<file path="src/rtl/msrh_l2_req_arbiter.sv">
`default_nettype none
// +--------------------------------------------------------------------------+
// | Module   : msrh_l2_req_arbiter                                           |
// | Purpose  : Shares one L2 request/response port between REQ_NUM           |
// |            requesters. The winning request is registered toward L2      |
// |            with the requester ID prepended to its tag. Responses are    |
// |            routed back by that ID. Reads in flight are capped at        |
// |            MAX_OUTS per requester.                                      |
// | Ports    : i_clk/i_reset      clock, synchronous active-high reset       |
// |            i_req_*            per-requester request channel (packed)     |
// |            o_req_ready        one-hot (or zero) grant                    |
// |            o_resp_*           routed response, tag with ID stripped      |
// |            i_resp_ready       per-requester response ready               |
// |            o_l2_req_*         registered request toward L2               |
// |            i_l2_req_ready     L2 accepts the registered request          |
// |            i_l2_resp_*        response from L2                           |
// |            o_l2_resp_ready    response ready toward L2                   |
// |            o_err_bad_id       pulse: response carried an unknown ID      |
// | Revision : 1.0  initial release                                          |
// +--------------------------------------------------------------------------+
module msrh_l2_req_arbiter #(
   parameter int REQ_NUM  = 2,
   parameter int TAG_W    = 8,
   parameter int DATA_W   = 64,
   parameter int ADDR_W   = 56,
   parameter int MAX_OUTS = 4,
   localparam int ID_W    = $clog2(REQ_NUM),
   localparam int CMD_W   = 5,
   localparam int BE_W    = DATA_W / 8
) (
   input  logic                               i_clk,
   input  logic                               i_reset,
   input  logic [REQ_NUM-1:0]                 i_req_valid,
   input  logic [REQ_NUM-1:0][CMD_W-1:0]      i_req_cmd,
   input  logic [REQ_NUM-1:0][ADDR_W-1:0]     i_req_addr,
   input  logic [REQ_NUM-1:0][TAG_W-1:0]      i_req_tag,
   input  logic [REQ_NUM-1:0][DATA_W-1:0]     i_req_data,
   input  logic [REQ_NUM-1:0][BE_W-1:0]       i_req_byte_en,
   output logic [REQ_NUM-1:0]                 o_req_ready,
   output logic [REQ_NUM-1:0]                 o_resp_valid,
   output logic [TAG_W-1:0]                   o_resp_tag,
   output logic [DATA_W-1:0]                  o_resp_data,
   input  logic [REQ_NUM-1:0]                 i_resp_ready,
   output logic                               o_l2_req_valid,
   output logic [CMD_W-1:0]                   o_l2_req_cmd,
   output logic [ADDR_W-1:0]                  o_l2_req_addr,
   output logic [ID_W+TAG_W-1:0]              o_l2_req_tag,
   output logic [DATA_W-1:0]                  o_l2_req_data,
   output logic [BE_W-1:0]                    o_l2_req_byte_en,
   input  logic                               i_l2_req_ready,
   input  logic                               i_l2_resp_valid,
   input  logic [ID_W+TAG_W-1:0]              i_l2_resp_tag,
   input  logic [DATA_W-1:0]                  i_l2_resp_data,
   output logic                               o_l2_resp_ready,
   output logic                               o_err_bad_id
);

   localparam int CNT_W = $clog2(MAX_OUTS + 1);

   // mem_cmd_t encoding: M_XRD = 0, M_XWR = 1. Only reads are counted.
   localparam logic [CMD_W-1:0] c_m_xrd = 5'b00000;

   logic                  l2_valid_q;
   logic [CMD_W-1:0]      l2_cmd_q;
   logic [ADDR_W-1:0]     l2_addr_q;
   logic [ID_W+TAG_W-1:0] l2_tag_q;
   logic [DATA_W-1:0]     l2_data_q;
   logic [BE_W-1:0]       l2_be_q;
   logic [ID_W-1:0]       ptr_q;
   logic [ID_W-1:0]       ptr_d;
   logic [CNT_W-1:0]      outs_q [REQ_NUM];
   logic [CNT_W-1:0]      outs_d [REQ_NUM];

   logic                  w_ld;
   logic [REQ_NUM-1:0]    w_elig;
   logic [REQ_NUM-1:0]    w_grant;
   logic [ID_W-1:0]       w_gid;
   logic                  w_found;
   logic                  w_grant_en;
   logic [ID_W:0]         w_scan;
   logic [ID_W-1:0]       w_resp_id;
   logic                  w_id_ok;
   logic                  w_resp_hs;

   // The output register may take a new beat when empty or being drained.
   assign w_ld = !l2_valid_q || i_l2_req_ready;

   // Round-robin scan starting at ptr_q; w_scan carries one extra bit so
   // the wrap past REQ_NUM-1 works for non-power-of-two requester counts.
   always_comb begin
      w_grant = '0;
      w_gid   = '0;
      w_found = 1'b0;
      w_scan  = '0;
      for (int i = 0; i < REQ_NUM; i++) begin
         w_scan = {1'b0, ptr_q} + (ID_W+1)'(i);
         if (w_scan >= (ID_W+1)'(REQ_NUM)) begin
            w_scan = w_scan - (ID_W+1)'(REQ_NUM);
         end
         if (!w_found && w_elig[w_scan[ID_W-1:0]]) begin
            w_found = 1'b1;
            w_gid   = w_scan[ID_W-1:0];
         end
      end
      w_grant_en = w_found && w_ld && !i_reset;
      if (w_grant_en) begin
         w_grant[w_gid] = 1'b1;
      end
   end

   assign o_req_ready = w_grant;
   assign ptr_d       = (w_gid == ID_W'(REQ_NUM - 1)) ? '0 : w_gid + ID_W'(1);

   always_ff @(posedge i_clk) begin
      if (i_reset) begin
         l2_valid_q <= 1'b0;
         ptr_q      <= '0;
      end else begin
         if (w_ld) begin
            l2_valid_q <= w_grant_en;
         end
         if (w_grant_en) begin
            ptr_q <= ptr_d;
         end
      end
   end

   // Payload needs no reset: it is only meaningful while l2_valid_q is set.
   always_ff @(posedge i_clk) begin
      if (w_grant_en) begin
         l2_cmd_q  <= i_req_cmd[w_gid];
         l2_addr_q <= i_req_addr[w_gid];
         l2_tag_q  <= {w_gid, i_req_tag[w_gid]};
         l2_data_q <= i_req_data[w_gid];
         l2_be_q   <= i_req_byte_en[w_gid];
      end
   end

   assign o_l2_req_valid   = l2_valid_q;
   assign o_l2_req_cmd     = l2_cmd_q;
   assign o_l2_req_addr    = l2_addr_q;
   assign o_l2_req_tag     = l2_tag_q;
   assign o_l2_req_data    = l2_data_q;
   assign o_l2_req_byte_en = l2_be_q;

   // Response path: purely combinational, routed by the ID in the tag MSBs.
   assign w_resp_id = i_l2_resp_tag[TAG_W +: ID_W];
   assign w_id_ok   = ({1'b0, w_resp_id} < (ID_W+1)'(REQ_NUM));

   // Unknown IDs are always accepted so a bad response cannot stall L2.
   always_comb begin
      o_l2_resp_ready = 1'b1;
      for (int k = 0; k < REQ_NUM; k++) begin
         if (w_resp_id == ID_W'(k)) begin
            o_l2_resp_ready = i_resp_ready[k];
         end
      end
   end

   assign w_resp_hs    = i_l2_resp_valid && w_id_ok && o_l2_resp_ready;
   assign o_resp_tag   = i_l2_resp_tag[TAG_W-1:0];
   assign o_resp_data  = i_l2_resp_data;
   assign o_err_bad_id = i_l2_resp_valid && !w_id_ok && !i_reset;

   for (genvar k = 0; k < REQ_NUM; k++) begin : g_req
      logic w_inc;
      logic w_dec;

      assign w_elig[k] = i_req_valid[k] &&
                         ((i_req_cmd[k] != c_m_xrd) || (outs_q[k] < CNT_W'(MAX_OUTS)));
      assign o_resp_valid[k] = i_l2_resp_valid && (w_resp_id == ID_W'(k));

      assign w_inc = w_grant[k] && (i_req_cmd[k] == c_m_xrd);
      assign w_dec = w_resp_hs && (w_resp_id == ID_W'(k));

      // Decrement at zero is ignored: a stale response may arrive after reset.
      always_comb begin
         outs_d[k] = outs_q[k];
         if (w_inc && !w_dec) begin
            outs_d[k] = outs_q[k] + CNT_W'(1);
         end else if (w_dec && !w_inc && (outs_q[k] != '0)) begin
            outs_d[k] = outs_q[k] - CNT_W'(1);
         end
      end

      always_ff @(posedge i_clk) begin
         if (i_reset) begin
            outs_q[k] <= '0;
         end else begin
            outs_q[k] <= outs_d[k];
         end
      end
   end

endmodule
`default_nettype wire

</file>
<file path="config.mk">
export PLATFORM = asap7
export DESIGN_NAME = msrh_l2_req_arbiter
export DESIGN_NICKNAME = d
export VERILOG_FILES = /design/src/rtl/msrh_l2_req_arbiter.sv
export SDC_FILE = /design/constraint.sdc
export NUM_CORES = 1
export LEC_CHECK = 0
export BUFFER_PORTS_ARGS = -buffer_cell BUFx2_ASAP7_75t_R
export CAP_MARGIN = 30
export CORE_AREA = 1 1 19 19.2
export CORNER = BC
export DETAILED_ROUTE_END_ITERATION = 10
export DIE_AREA = 0 0 20 20.2
export SYNTH_ARGS = -nofsm -noshare
export SYNTH_HDL_FRONTEND = slang
export SYNTH_SLANG_ARGS = --single-unit
</file>
<file path="constraint.sdc">
# times in ps, capacitances in fF
create_clock -name i_clk -period 210 [get_ports i_clk]
set_input_delay 31.5 -clock i_clk [delete_from_list [all_inputs] [get_ports i_clk]]
set_output_delay 31.5 -clock i_clk [all_outputs]
set_load 3 [all_outputs]
</file>
==> results of run 1 <==
## worst register-to-register path: stages, from the launching register on
cell and delay (ps):
DFFHQNx1 40, NOR2x1 16, BUFx3 18, OR2x6 17
NOR3x2 9, BUFx3 26, BUFx6f 22, AO222x2 59
## cell usage after synthesis, drive strengths merged (4+ instances only)
master / instances / share of area (%)
NAND2: 5 / 0.48
OR3: 5 / 0.48
INV: 151 / 7.2
AO21: 6 / 0.57
OA21: 7 / 0.78
AND2: 7 / 0.67
NOR2: 4 / 0.38
AO222: 141 / 27
BUF: 123 / 11
OA211: 4 / 0.51
DFFHQN: 150 / 48
## path summary, 6_finish.rpt
check                 endpoint  slack [ps]  cells past startpoint
max reg2reg  o_l2_req_data[61]        -0.6                      7
min reg2reg    o_l2_req_tag[8]          47                      2
max             o_req_ready[0]         -16                      6
min          o_l2_req_data[44]         -13                      2
## layer usage
layer / track usage (%) / routed length, µm / part of all wire (%)
M2: 19.1 / 1150 / 31
M3: 16.8 / 1650 / 45
M4: 5.03 / 483 / 13
M5: 5.28 / 318 / 8.7
M6: 1.34 / 47 / 1.3
M7: 0 / 0 / 0
## power breakdown
part	internal (W)	switching [W]	leakage, nW
registers	0.00135	0.0000545	23.5
clock network	0.000865	0.000458	6.40
logic	0.000709	0.000575	66.2
total	0.00293	0.00109	96.1
## logic make-up (layout without fill, tap and decap cells)
logic type / count (synthesis) / in the layout / share of synthesized area (%)
flops: 150 / 150 / 47.7
simple gates: 37 / 37 / 3.88
other cells: 1 / 1 / 0.0477
buf+inv: 274 / 1184 / 18.0
compound gates: 169 / 169 / 30.4
## layout make-up
type | instances | area [µm²]
Clock inverter | 4 | 0.365
Tap cell | 134 | 3.91
Sequential cell | 150 | 43.7
Multi-Input combinational cell | 206 | 31.7
Inverter | 151 | 6.60
Tie cell | 1 | 0.0437
Timing Repair Buffer | 1001 | 75.3
Clock buffer | 28 | 6.31
Fill cell | 1364 | 156
## flip-flops by register name, indices dropped and copies added (netlist names)
name / cells
o_l2_req_addr: 56
o_l2_req_byte_en: 8
o_l2_req_cmd: 5
o_l2_req_data: 64
o_l2_req_tag: 9
o_l2_req_valid: 1
outs_q: 6
ptr_q: 1
## stage by stage
step	instance area [µm²]	TNS, ps	worst slack, ps
finish	168	-31.1	-15.8
global route	168	-195	-26.0
CTS	147	-36.4	-20.2
detailed placement	123	-1150	-16.0
global placement	123	-846	-13.3
floorplan	91.7	0	10.0
## what timing repair did
item	CTS	global route
endpoints found under the hold margin	144	142
pin swaps	3	2
gates cloned	0	0
setup buffers	6	1
hold buffers	233	281
endpoints found under the setup margin	2	46
resized for setup	10	3
## cells in the final DEF, fill, tap and decap left out
master    netlist  routed
BUFx2         105     950
INVx1         151     151
DFFHQNx1      150     150
AO222x2       141     141
BUFx6f          8      26
BUFx3           9      23
BUFx10          0      16
AND2x2          7       7
OA21x2          7       7
AO21x1          6       6
BUFx12          0       6
OR3x1           5       5
NAND2x1         5       5
OA211x2         4       4
NOR2x1          4       4
BUFx4f          0       4
OR5x1           3       3
AND3x1          3       3
AOI21x1         3       3
OR4x1           3       3
BUFx24          0       3
OAI21x1         2       2
OR2x2           3       2
AOI221x1        2       2
INVx3           0       2
OR2x6           0       1
NOR3x2          0       1
AO32x1          1       1
OAI22x1         1       1
NOR3x1          2       1
AOI22x1         1       1
AND4x1          1       1
AND5x1          1       1
AO22x1          1       1
TIELOx1         1       1
BUFx4           0       1
INVx6           0       1
INVx5           0       1
==> run metrics, run 1 <==
Worst Setup SP o_l2_req_valid; Die W 20 µm; WP data required 179 ps; Slew Viols, Final 0; fmax about 4.4 GHz; Leak Pwr 96.1 nW; Routability Congestion about 0.60; later-pin clock latency in the skew report ~64 ps; NumNets Final 1891; Initial Utilization 28.3%; element type at the critical path start flop; Max-Cap Viols 0; Worst path top cell family by delay simple AND/OR/NAND/NOR gates; Synthesized Nets 994; CTS Buf Count 17; vias in the first global route 9213; Crit. End Element primary output; Tmin final approximately 230 ps; Worst Path Class, Setup reg -> out; Initial DRC Count between 300 and 400; Clock Pin Slew Worst Setup and Hold Paths 12 ps; Core Util, Final about half; DRT Wirelength 3.64 mm; largest net degree at the start of global routing 31; layout cell share with drive strength beyond 1 between 70% and 80%; DR WL/cell 2.17 µm; unique cell type count in the Yosys netlist 29; Crit path largest cell delay 41 ps; Synth Area per Inst 0.145 µm²; root buffer cell BUFx4; number of port buffers 438; vias about 11000; Worst-Margin Slew 66.3 ps; violated checks hold timing, setup timing; Design Power approximately 0.004 W; residual DRC count 0; Synth warnings 1; Congestion Overflow GR 0; Setup-failing EPs final 6; synthesized instance count approximately 630; PD cells 23900 nW/µm²; most frequent CP cell BUFx6f; die area 404 µm²; antenna-violating nets left 0; WP data arrival between 150 and 200 ps; worst-path maximum fanout 3; status finished, violations left; CP max-delay cell DFFHQNx1; post-route clock period utilization 108%; CTS max path bufs 2; ys flop type DFFHQNx1; VDD IR max 9.18 mV; first-pass GRT wire length around 4.8 mm; Async S/R FF share, synth 0%; Overall Global Routing Usage 9.46%; worst path cell trace NOR2x1 > BUFx3 > OR2x6 > NOR3x2 > BUFx6f > BUFx6f; Vias/cell ~6.4; synthesized area 91.7 µm²; Worst Skew ~4.3 ps; worst min path class in -> reg; number of synthesized register bits 150; I/O Pins about 580; clock sinks 150; 1st-pass router iterations 4; placed cells 1122; register area share after synthesis 47.7%; post-route insts no fill 1675; H-tree Lvls 4; fin worst setup slack -15.8 ps; Buf/Inv on CP 3; RSZ-0062 raised after global routing yes; Row Count 67; Worst R2R Start o_l2_req_valid; Slew HR 79.3%; # diodes 0; Core Region approximately 320 µm²; hpwl dp around 2.4 mm; worst hold slack -12.5 ps; P&R area growth vs syn 83.1%; die height just over 20 µm; Hold Fails Final Rpt 24; hold_sp i_req_data[44]; TritonCTS clock tree built
(Power assumes the default switching activity.)
==> inputs of run 2 (changes only) <==
Settings changed: CTS_CLUSTER_DIAMETER set to 10, HOLD_SLACK_MARGIN set to 8.0.
==> run 2 against run 1 <==
Compared with the run above:
- the run still ends with hold timing, setup timing unresolved
- combinational power about the same
- critical endpoint is now o_req_ready[1]
- largest power group unchanged
- via count up 0.69%
- highest routed layer unchanged
- maximum frequency up 0.27%
- register-to-register slack about the same
- sequential power about the same
- sequential share of layout area down 0.099 points
- worst hold slack better by 0.12 ps
- count of clock-buffer cells in the layout unchanged
==> run metrics, run 2 (same netlist as run 1, synthesis figures left out) <==
Leak Pwr 96.9 nW (+0.86%); hpwl dp 2.39 mm (unchanged); P&R area growth vs syn 83.8%; Design Power 0.00399 W (-0.74%); CP max-delay cell DFFHQNx1; Setup-failing EPs final 2 (-4); element type at the critical path start flop; Crit path largest cell delay 40 ps (about the same); NumNets Final 1893 (+0.11%); VDD IR max 8.72 mV (-5.0%); Hold Fails Final Rpt 27 (+13%); Slew Viols, Final 0 (unchanged); worst path cell trace NOR2x1 > BUFx3 > NOR2x1 > OA211x2 > BUFx6f; # diodes 0 (unchanged); Filler Cells Inserted 1358 (-0.44%); die area 404 µm² (unchanged); WP data arrival 194 ps (about the same); FF+latch area 43.7 µm² (unchanged); number of port buffers 438 (unchanged); Crit. End Element primary output; placed cell areas 123 µm² (unchanged); Buf/Inv on CP 2 (-1); status finished, violations left; Overall Global Routing Usage 9.47% (about the same); Vias/cell 6.48 (+0.57%); CTS Buf Count 17 (unchanged); Worst Path Class, Setup reg -> out; first-pass GRT wire length 4.82 mm (about the same); Die W 20 µm (unchanged); worst min path class in -> reg; worst hold slack -12.4 ps (+0.118 ps); 1st-pass router iterations 4 (unchanged); Worst-Margin Slew 61.7 ps (-4.58 ps); layout cell share with drive strength beyond 1 77.6% (about the same); Net Switching 0.00108 W (-0.57%); Combinational Power Share 31.5% (-0.5 points); Slew HR 80.7% (+1.4 points); post-route clock period utilization 107% (-0.29 points); vias in the first global route 9202 (-0.12%); post-route cell area 169 µm² (+0.38%); Routability Congestion 0.596 (unchanged); antenna-violating nets left 0 (unchanged); Worst Skew 4.19 ps (-0.0884 ps); commonest cells after routing, fill and taps aside BUFx2 (952), INVx1 (151), DFFHQNx1 (150); worst-path maximum fanout 3 (unchanged); Tmin final 225 ps (-0.607 ps); sequential cell fraction of total power 35.3% (+0.2 points); most common cell after layout, fill and taps aside BUFx2; fin worst setup slack -15.2 ps (+0.607 ps); RSZ-0062 raised after global routing yes; Initial Utilization 28.3% (unchanged); PD cells 23600 nW/µm² (-1.1%); Row Count 67 (unchanged); most frequent CP cell NOR2x1; Clock Pin Slew Worst Setup and Hold Paths 13 ps (about the same); fmax 4.44 GHz (+0.27%); placed cells 1122 (unchanged); violated checks hold timing, setup timing; Congestion Overflow GR 0 (unchanged); TritonCTS clock tree built; later-pin clock latency in the skew report 63 ps (about the same); Power Internal 0.00291 W (-0.80%); residual DRC count 0 (unchanged); H-tree Lvls 4 (unchanged); clock sinks 150 (unchanged); vias 10900 (+0.69%); die height 20.2 µm (unchanged); Initial DRC Count 254 (-27%); Worst path top cell family by delay flip-flops; clock share of power 33.2% (+0.3 points); max FFs per register 64 (unchanged); post-route insts no fill 1677 (+0.12%); Max-Cap Viols 0 (unchanged); setup TNS -30.0 ps (+1.09 ps); DRT Wirelength 3.67 mm (+0.63%); WP data required 179 ps (about the same); Multi-input gate area 31.6 µm² (-0.28%); largest net degree at the start of global routing 31 (unchanged); DR WL/cell 2.19 µm (+0.51%); root buffer cell BUFx4; I/O Pins 584 (unchanged); switch share 27.1% (+0.046 points); Core Region 324 µm² (unchanged); CTS max path bufs 2 (unchanged)
run 2: cell count changes in the layout (fill, tap and decap cells not counted), sizes merged:
cell / previous run / this run
BUF: 1029 / 1031
run 2: layout make-up:
type	count	area share, %
repair buffers	1003	45.1
tie cells	1	0.0259
flip-flops and latches	150	25.9
well taps	134	2.32
clock inverters	4	0.216
inverters	151	3.92
clock buffers	28	3.74
multi-input cells	206	18.7
run 2: path summary, 6_finish.rpt:
kind,from,end,slack (ps),cells past startpoint
max,o_l2_req_valid,o_req_ready[1],-15,5
min,i_req_data[39],o_l2_req_data[39],-12,2
max reg2reg,o_l2_req_valid,o_l2_req_cmd[2],0.5,10
min reg2reg,o_l2_req_tag[8],o_l2_req_tag[8],47,2
run 2: layer usage:
layer	GRT usage, %	up-vias	part of all wire, %	wire, µm
M1	-	4060	-	-
M2	18.8	5397	32	1160
M3	16.9	961	46	1680
M4	5.23	371	13	460
M5	5.38	70	8.8	323
M6	1.34	0	1.3	46
M7	0	-	0	0
run 2: metrics by stage:
stage               setup slack [ps]  utilization, %
floorplan                       10.0               -
global placement               -13.3            37.9
detailed placement             -16.0            37.9
CTS                            -20.2            45.4
global route                   -24.9            52.0
finish                         -15.2            52.0
run 2: repair_timing:
item                                   CTS  global route
endpoints found under the hold margin  144           141
hold buffers                           234           282
setup endpoints to repair                2            11
setup buffers                            6             2
resized for setup                       10            10
pin swaps                                3             5
run 2: power by group through the flow:
stage	Sequential (W)	Combinational (W)	Clock, W
after floorplan	0.00143	0.000655	0
after global placement	0.00144	0.000997	0
after detailed placement	0.00144	0.000998	0
after CTS	0.00141	0.00111	0.00134
after global routing	0.00141	0.00129	0.00137
final	0.00141	0.00125	0.00132
==> inputs of run 3 (changes only) <==
Settings changed: CELL_PAD_IN_SITES_DETAIL_PLACEMENT set to 0, CELL_PAD_IN_SITES_GLOBAL_PLACEMENT set to 1, CORE_AREA 1 1 19 19.2 to not set, CORE_MARGIN set to 1, CORE_UTILIZATION set to 29, DIE_AREA 0 0 20 20.2 to not set, PLACE_DENSITY_LB_ADDON set to 0.1.
==> run 3 against run 2 <==
Compared with the run above:
- flip-flop and latch count unchanged
- maximum frequency up 1.8%
- the flow still finishes with violations (hold timing, setup timing)
- register-to-register slack about the same
- largest cell class unchanged
- wire length down 5.4%
- critical endpoint is now o_req_ready[0]
- sequential share of layout area up 0.11 points
==> run metrics, run 3 (same netlist as run 1, synthesis figures left out) <==
P&R area growth vs syn 83.0%; fin worst setup slack -11.3 ps (+3.88 ps); Worst Skew 4.13 ps (-0.0556 ps); Max-Cap Viols 0 (unchanged); TritonCTS clock tree built; placed cell areas 123 µm² (unchanged); vias in the first global route 8926 (-3.0%); antenna-violating nets left 0 (unchanged); worst hold slack -12.5 ps (-0.0699 ps); DRT Wirelength 3.47 mm (-5.4%); WP data required 179 ps (about the same); fmax 4.52 GHz (+1.8%); post-route clock period utilization 105% (-1.8 points); post-route insts no fill 1675 (-0.12%); routed wl M3 1.52 mm (-9.6%); post-route cell area 168 µm² (-0.42%); die area 391 µm² (-3.1%); Core Util, Final 54.0% (+2.0 points); Congestion Overflow GR 0 (unchanged); NumNets Final 1895 (+0.11%); Hold Fails Final Rpt 32 (+19%); number of port buffers 438 (unchanged); DR WL/cell 2.07 µm (-5.3%); status finished, violations left; CTS max path bufs 2 (unchanged); VDD IR max 5.44 mV (-38%); element type at the critical path start flop; residual DRC count 0 (unchanged); 1st-pass router iterations 4 (unchanged); worst min path class in -> reg; Worst Path Class, Setup reg -> out; Initial Utilization 29.5% (+1.2 points); I/O Pins 584 (unchanged); Tmin final 221 ps (-3.88 ps); vias 10500 (-3.3%); WP data arrival 190 ps (-4 ps); M2 wire length 1.21 mm (+4.7%); first-pass GRT wire length 4.69 mm (-2.6%); Slew Viols, Final 0 (unchanged); Die W 19.8 µm (-1.1%); Row Count 65 (-3.0%); worst-path maximum fanout 3 (unchanged); Worst-Margin Slew 57.3 ps (-4.46 ps); Core Region 311 µm² (-4.2%); Crit. End Element primary output; Initial DRC Count 237 (-6.7%); RSZ-0062 raised after global routing yes; clock sinks 150 (unchanged); M4 wire length 459 µm (-0.22%); later-pin clock latency in the skew report 62 ps (about the same); H-tree Lvls 4 (unchanged); placed cells 1120 (-0.18%); violated checks hold timing, setup timing; Clock Pin Slew Worst Setup and Hold Paths 13 ps (about the same); most common cell after layout, fill and taps aside BUFx2; commonest cells after routing, fill and taps aside BUFx2 (953), INVx1 (151), DFFHQNx1 (150); largest net degree at the start of global routing 36 (+16%); Routability Congestion 0.575 (-3.4%); Setup-failing EPs final 3 (+1); Overall Global Routing Usage 9.57% (+0.10 points); layout cell share with drive strength beyond 1 77.7% (about the same); Slew HR 82.1% (+1.4 points); hpwl dp 2.36 mm (-1.3%); # diodes 0 (unchanged); CTS Buf Count 17 (unchanged); max FFs per register 64 (unchanged); PD cells 23400 nW/µm² (-1.0%); root buffer cell BUFx4; Vias/cell 6.27 (-3.2%); Leak Pwr 95.6 nW (-1.4%); die height 19.8 µm (-2.1%)
run 3: layout make-up:
| type | instances | area, µm² |
|---|---|---|
| Fill cell | 1646 | 143 |
| Timing Repair Buffer | 1005 | 75.5 |
| Sequential cell | 150 | 43.7 |
| Multi-Input combinational cell | 206 | 31.7 |
| Inverter | 151 | 6.60 |
| Clock buffer | 24 | 5.29 |
| Tap cell | 130 | 3.79 |
| Clock inverter | 8 | 1.24 |
| Tie cell | 1 | 0.0437 |
run 3: per-layer routing:
| layer | vias up | GRT usage, % | part of all wire (%) |
|---|---|---|---|
| M4 | 328 | 5.88 | 13 |
| M7 | - | 0 | 0 |
| M2 | 5281 | 19.6 | 35 |
| M1 | 4064 | - | - |
| M6 | 0 | 0.569 | 0.37 |
| M5 | 46 | 5.37 | 7.7 |
| M3 | 782 | 16.4 | 44 |
run 3: worst max-delay path: stages (launching register included):
cell and delay [ps]:
DFFHQNx1 41, NOR2x1 14, BUFx3 17, OR2x6 20, NOR3x2 9, BUFx6f 14
BUFx6f 12
run 3: path summary, 6_finish.rpt:
kind                            end  depth (start not counted)  slack (ps)            start
setup reg to reg  o_l2_req_data[56]                          8        -0.4   o_l2_req_valid
hold reg to reg     o_l2_req_tag[8]                          2          46  o_l2_req_tag[8]
setup / recovery     o_req_ready[0]                          6         -11   o_l2_req_valid
hold / removal    o_l2_req_addr[37]                          2         -12   i_req_addr[37]
run 3: power by group:
group / internal [W] / switching (W)
Combinational: 0.000722 / 0.000566
Clock: 0.000744 / 0.000493
Sequential: 0.00135 / 0.0000524
Total: 0.00282 / 0.00111
run 3: through the flow:
stage | hold WS (ps) | setup slack [ps] | TNS (ps) | total power [W]
after detailed placement | 45.6 | -19.9 | -1597 | 0.00243
after floorplan | 40.4 | 10.0 | 0 | 0.00209
after CTS | -16.2 | -14.4 | -26.7 | 0.00381
after global routing | -15.6 | -20.8 | -102 | 0.00403
final | -12.5 | -11.3 | -19.0 | 0.00393
after global placement | 46.3 | -19.2 | -1448 | 0.00244
run 3: timing repair:
item	in CTS	in global routing
hold endpoints to repair	144	142
setup buffers	7	1
gates resized for setup	7	2
setup endpoints to repair	2	8
gates cloned	1	0
pin swaps	3	1
hold buffers	234	280
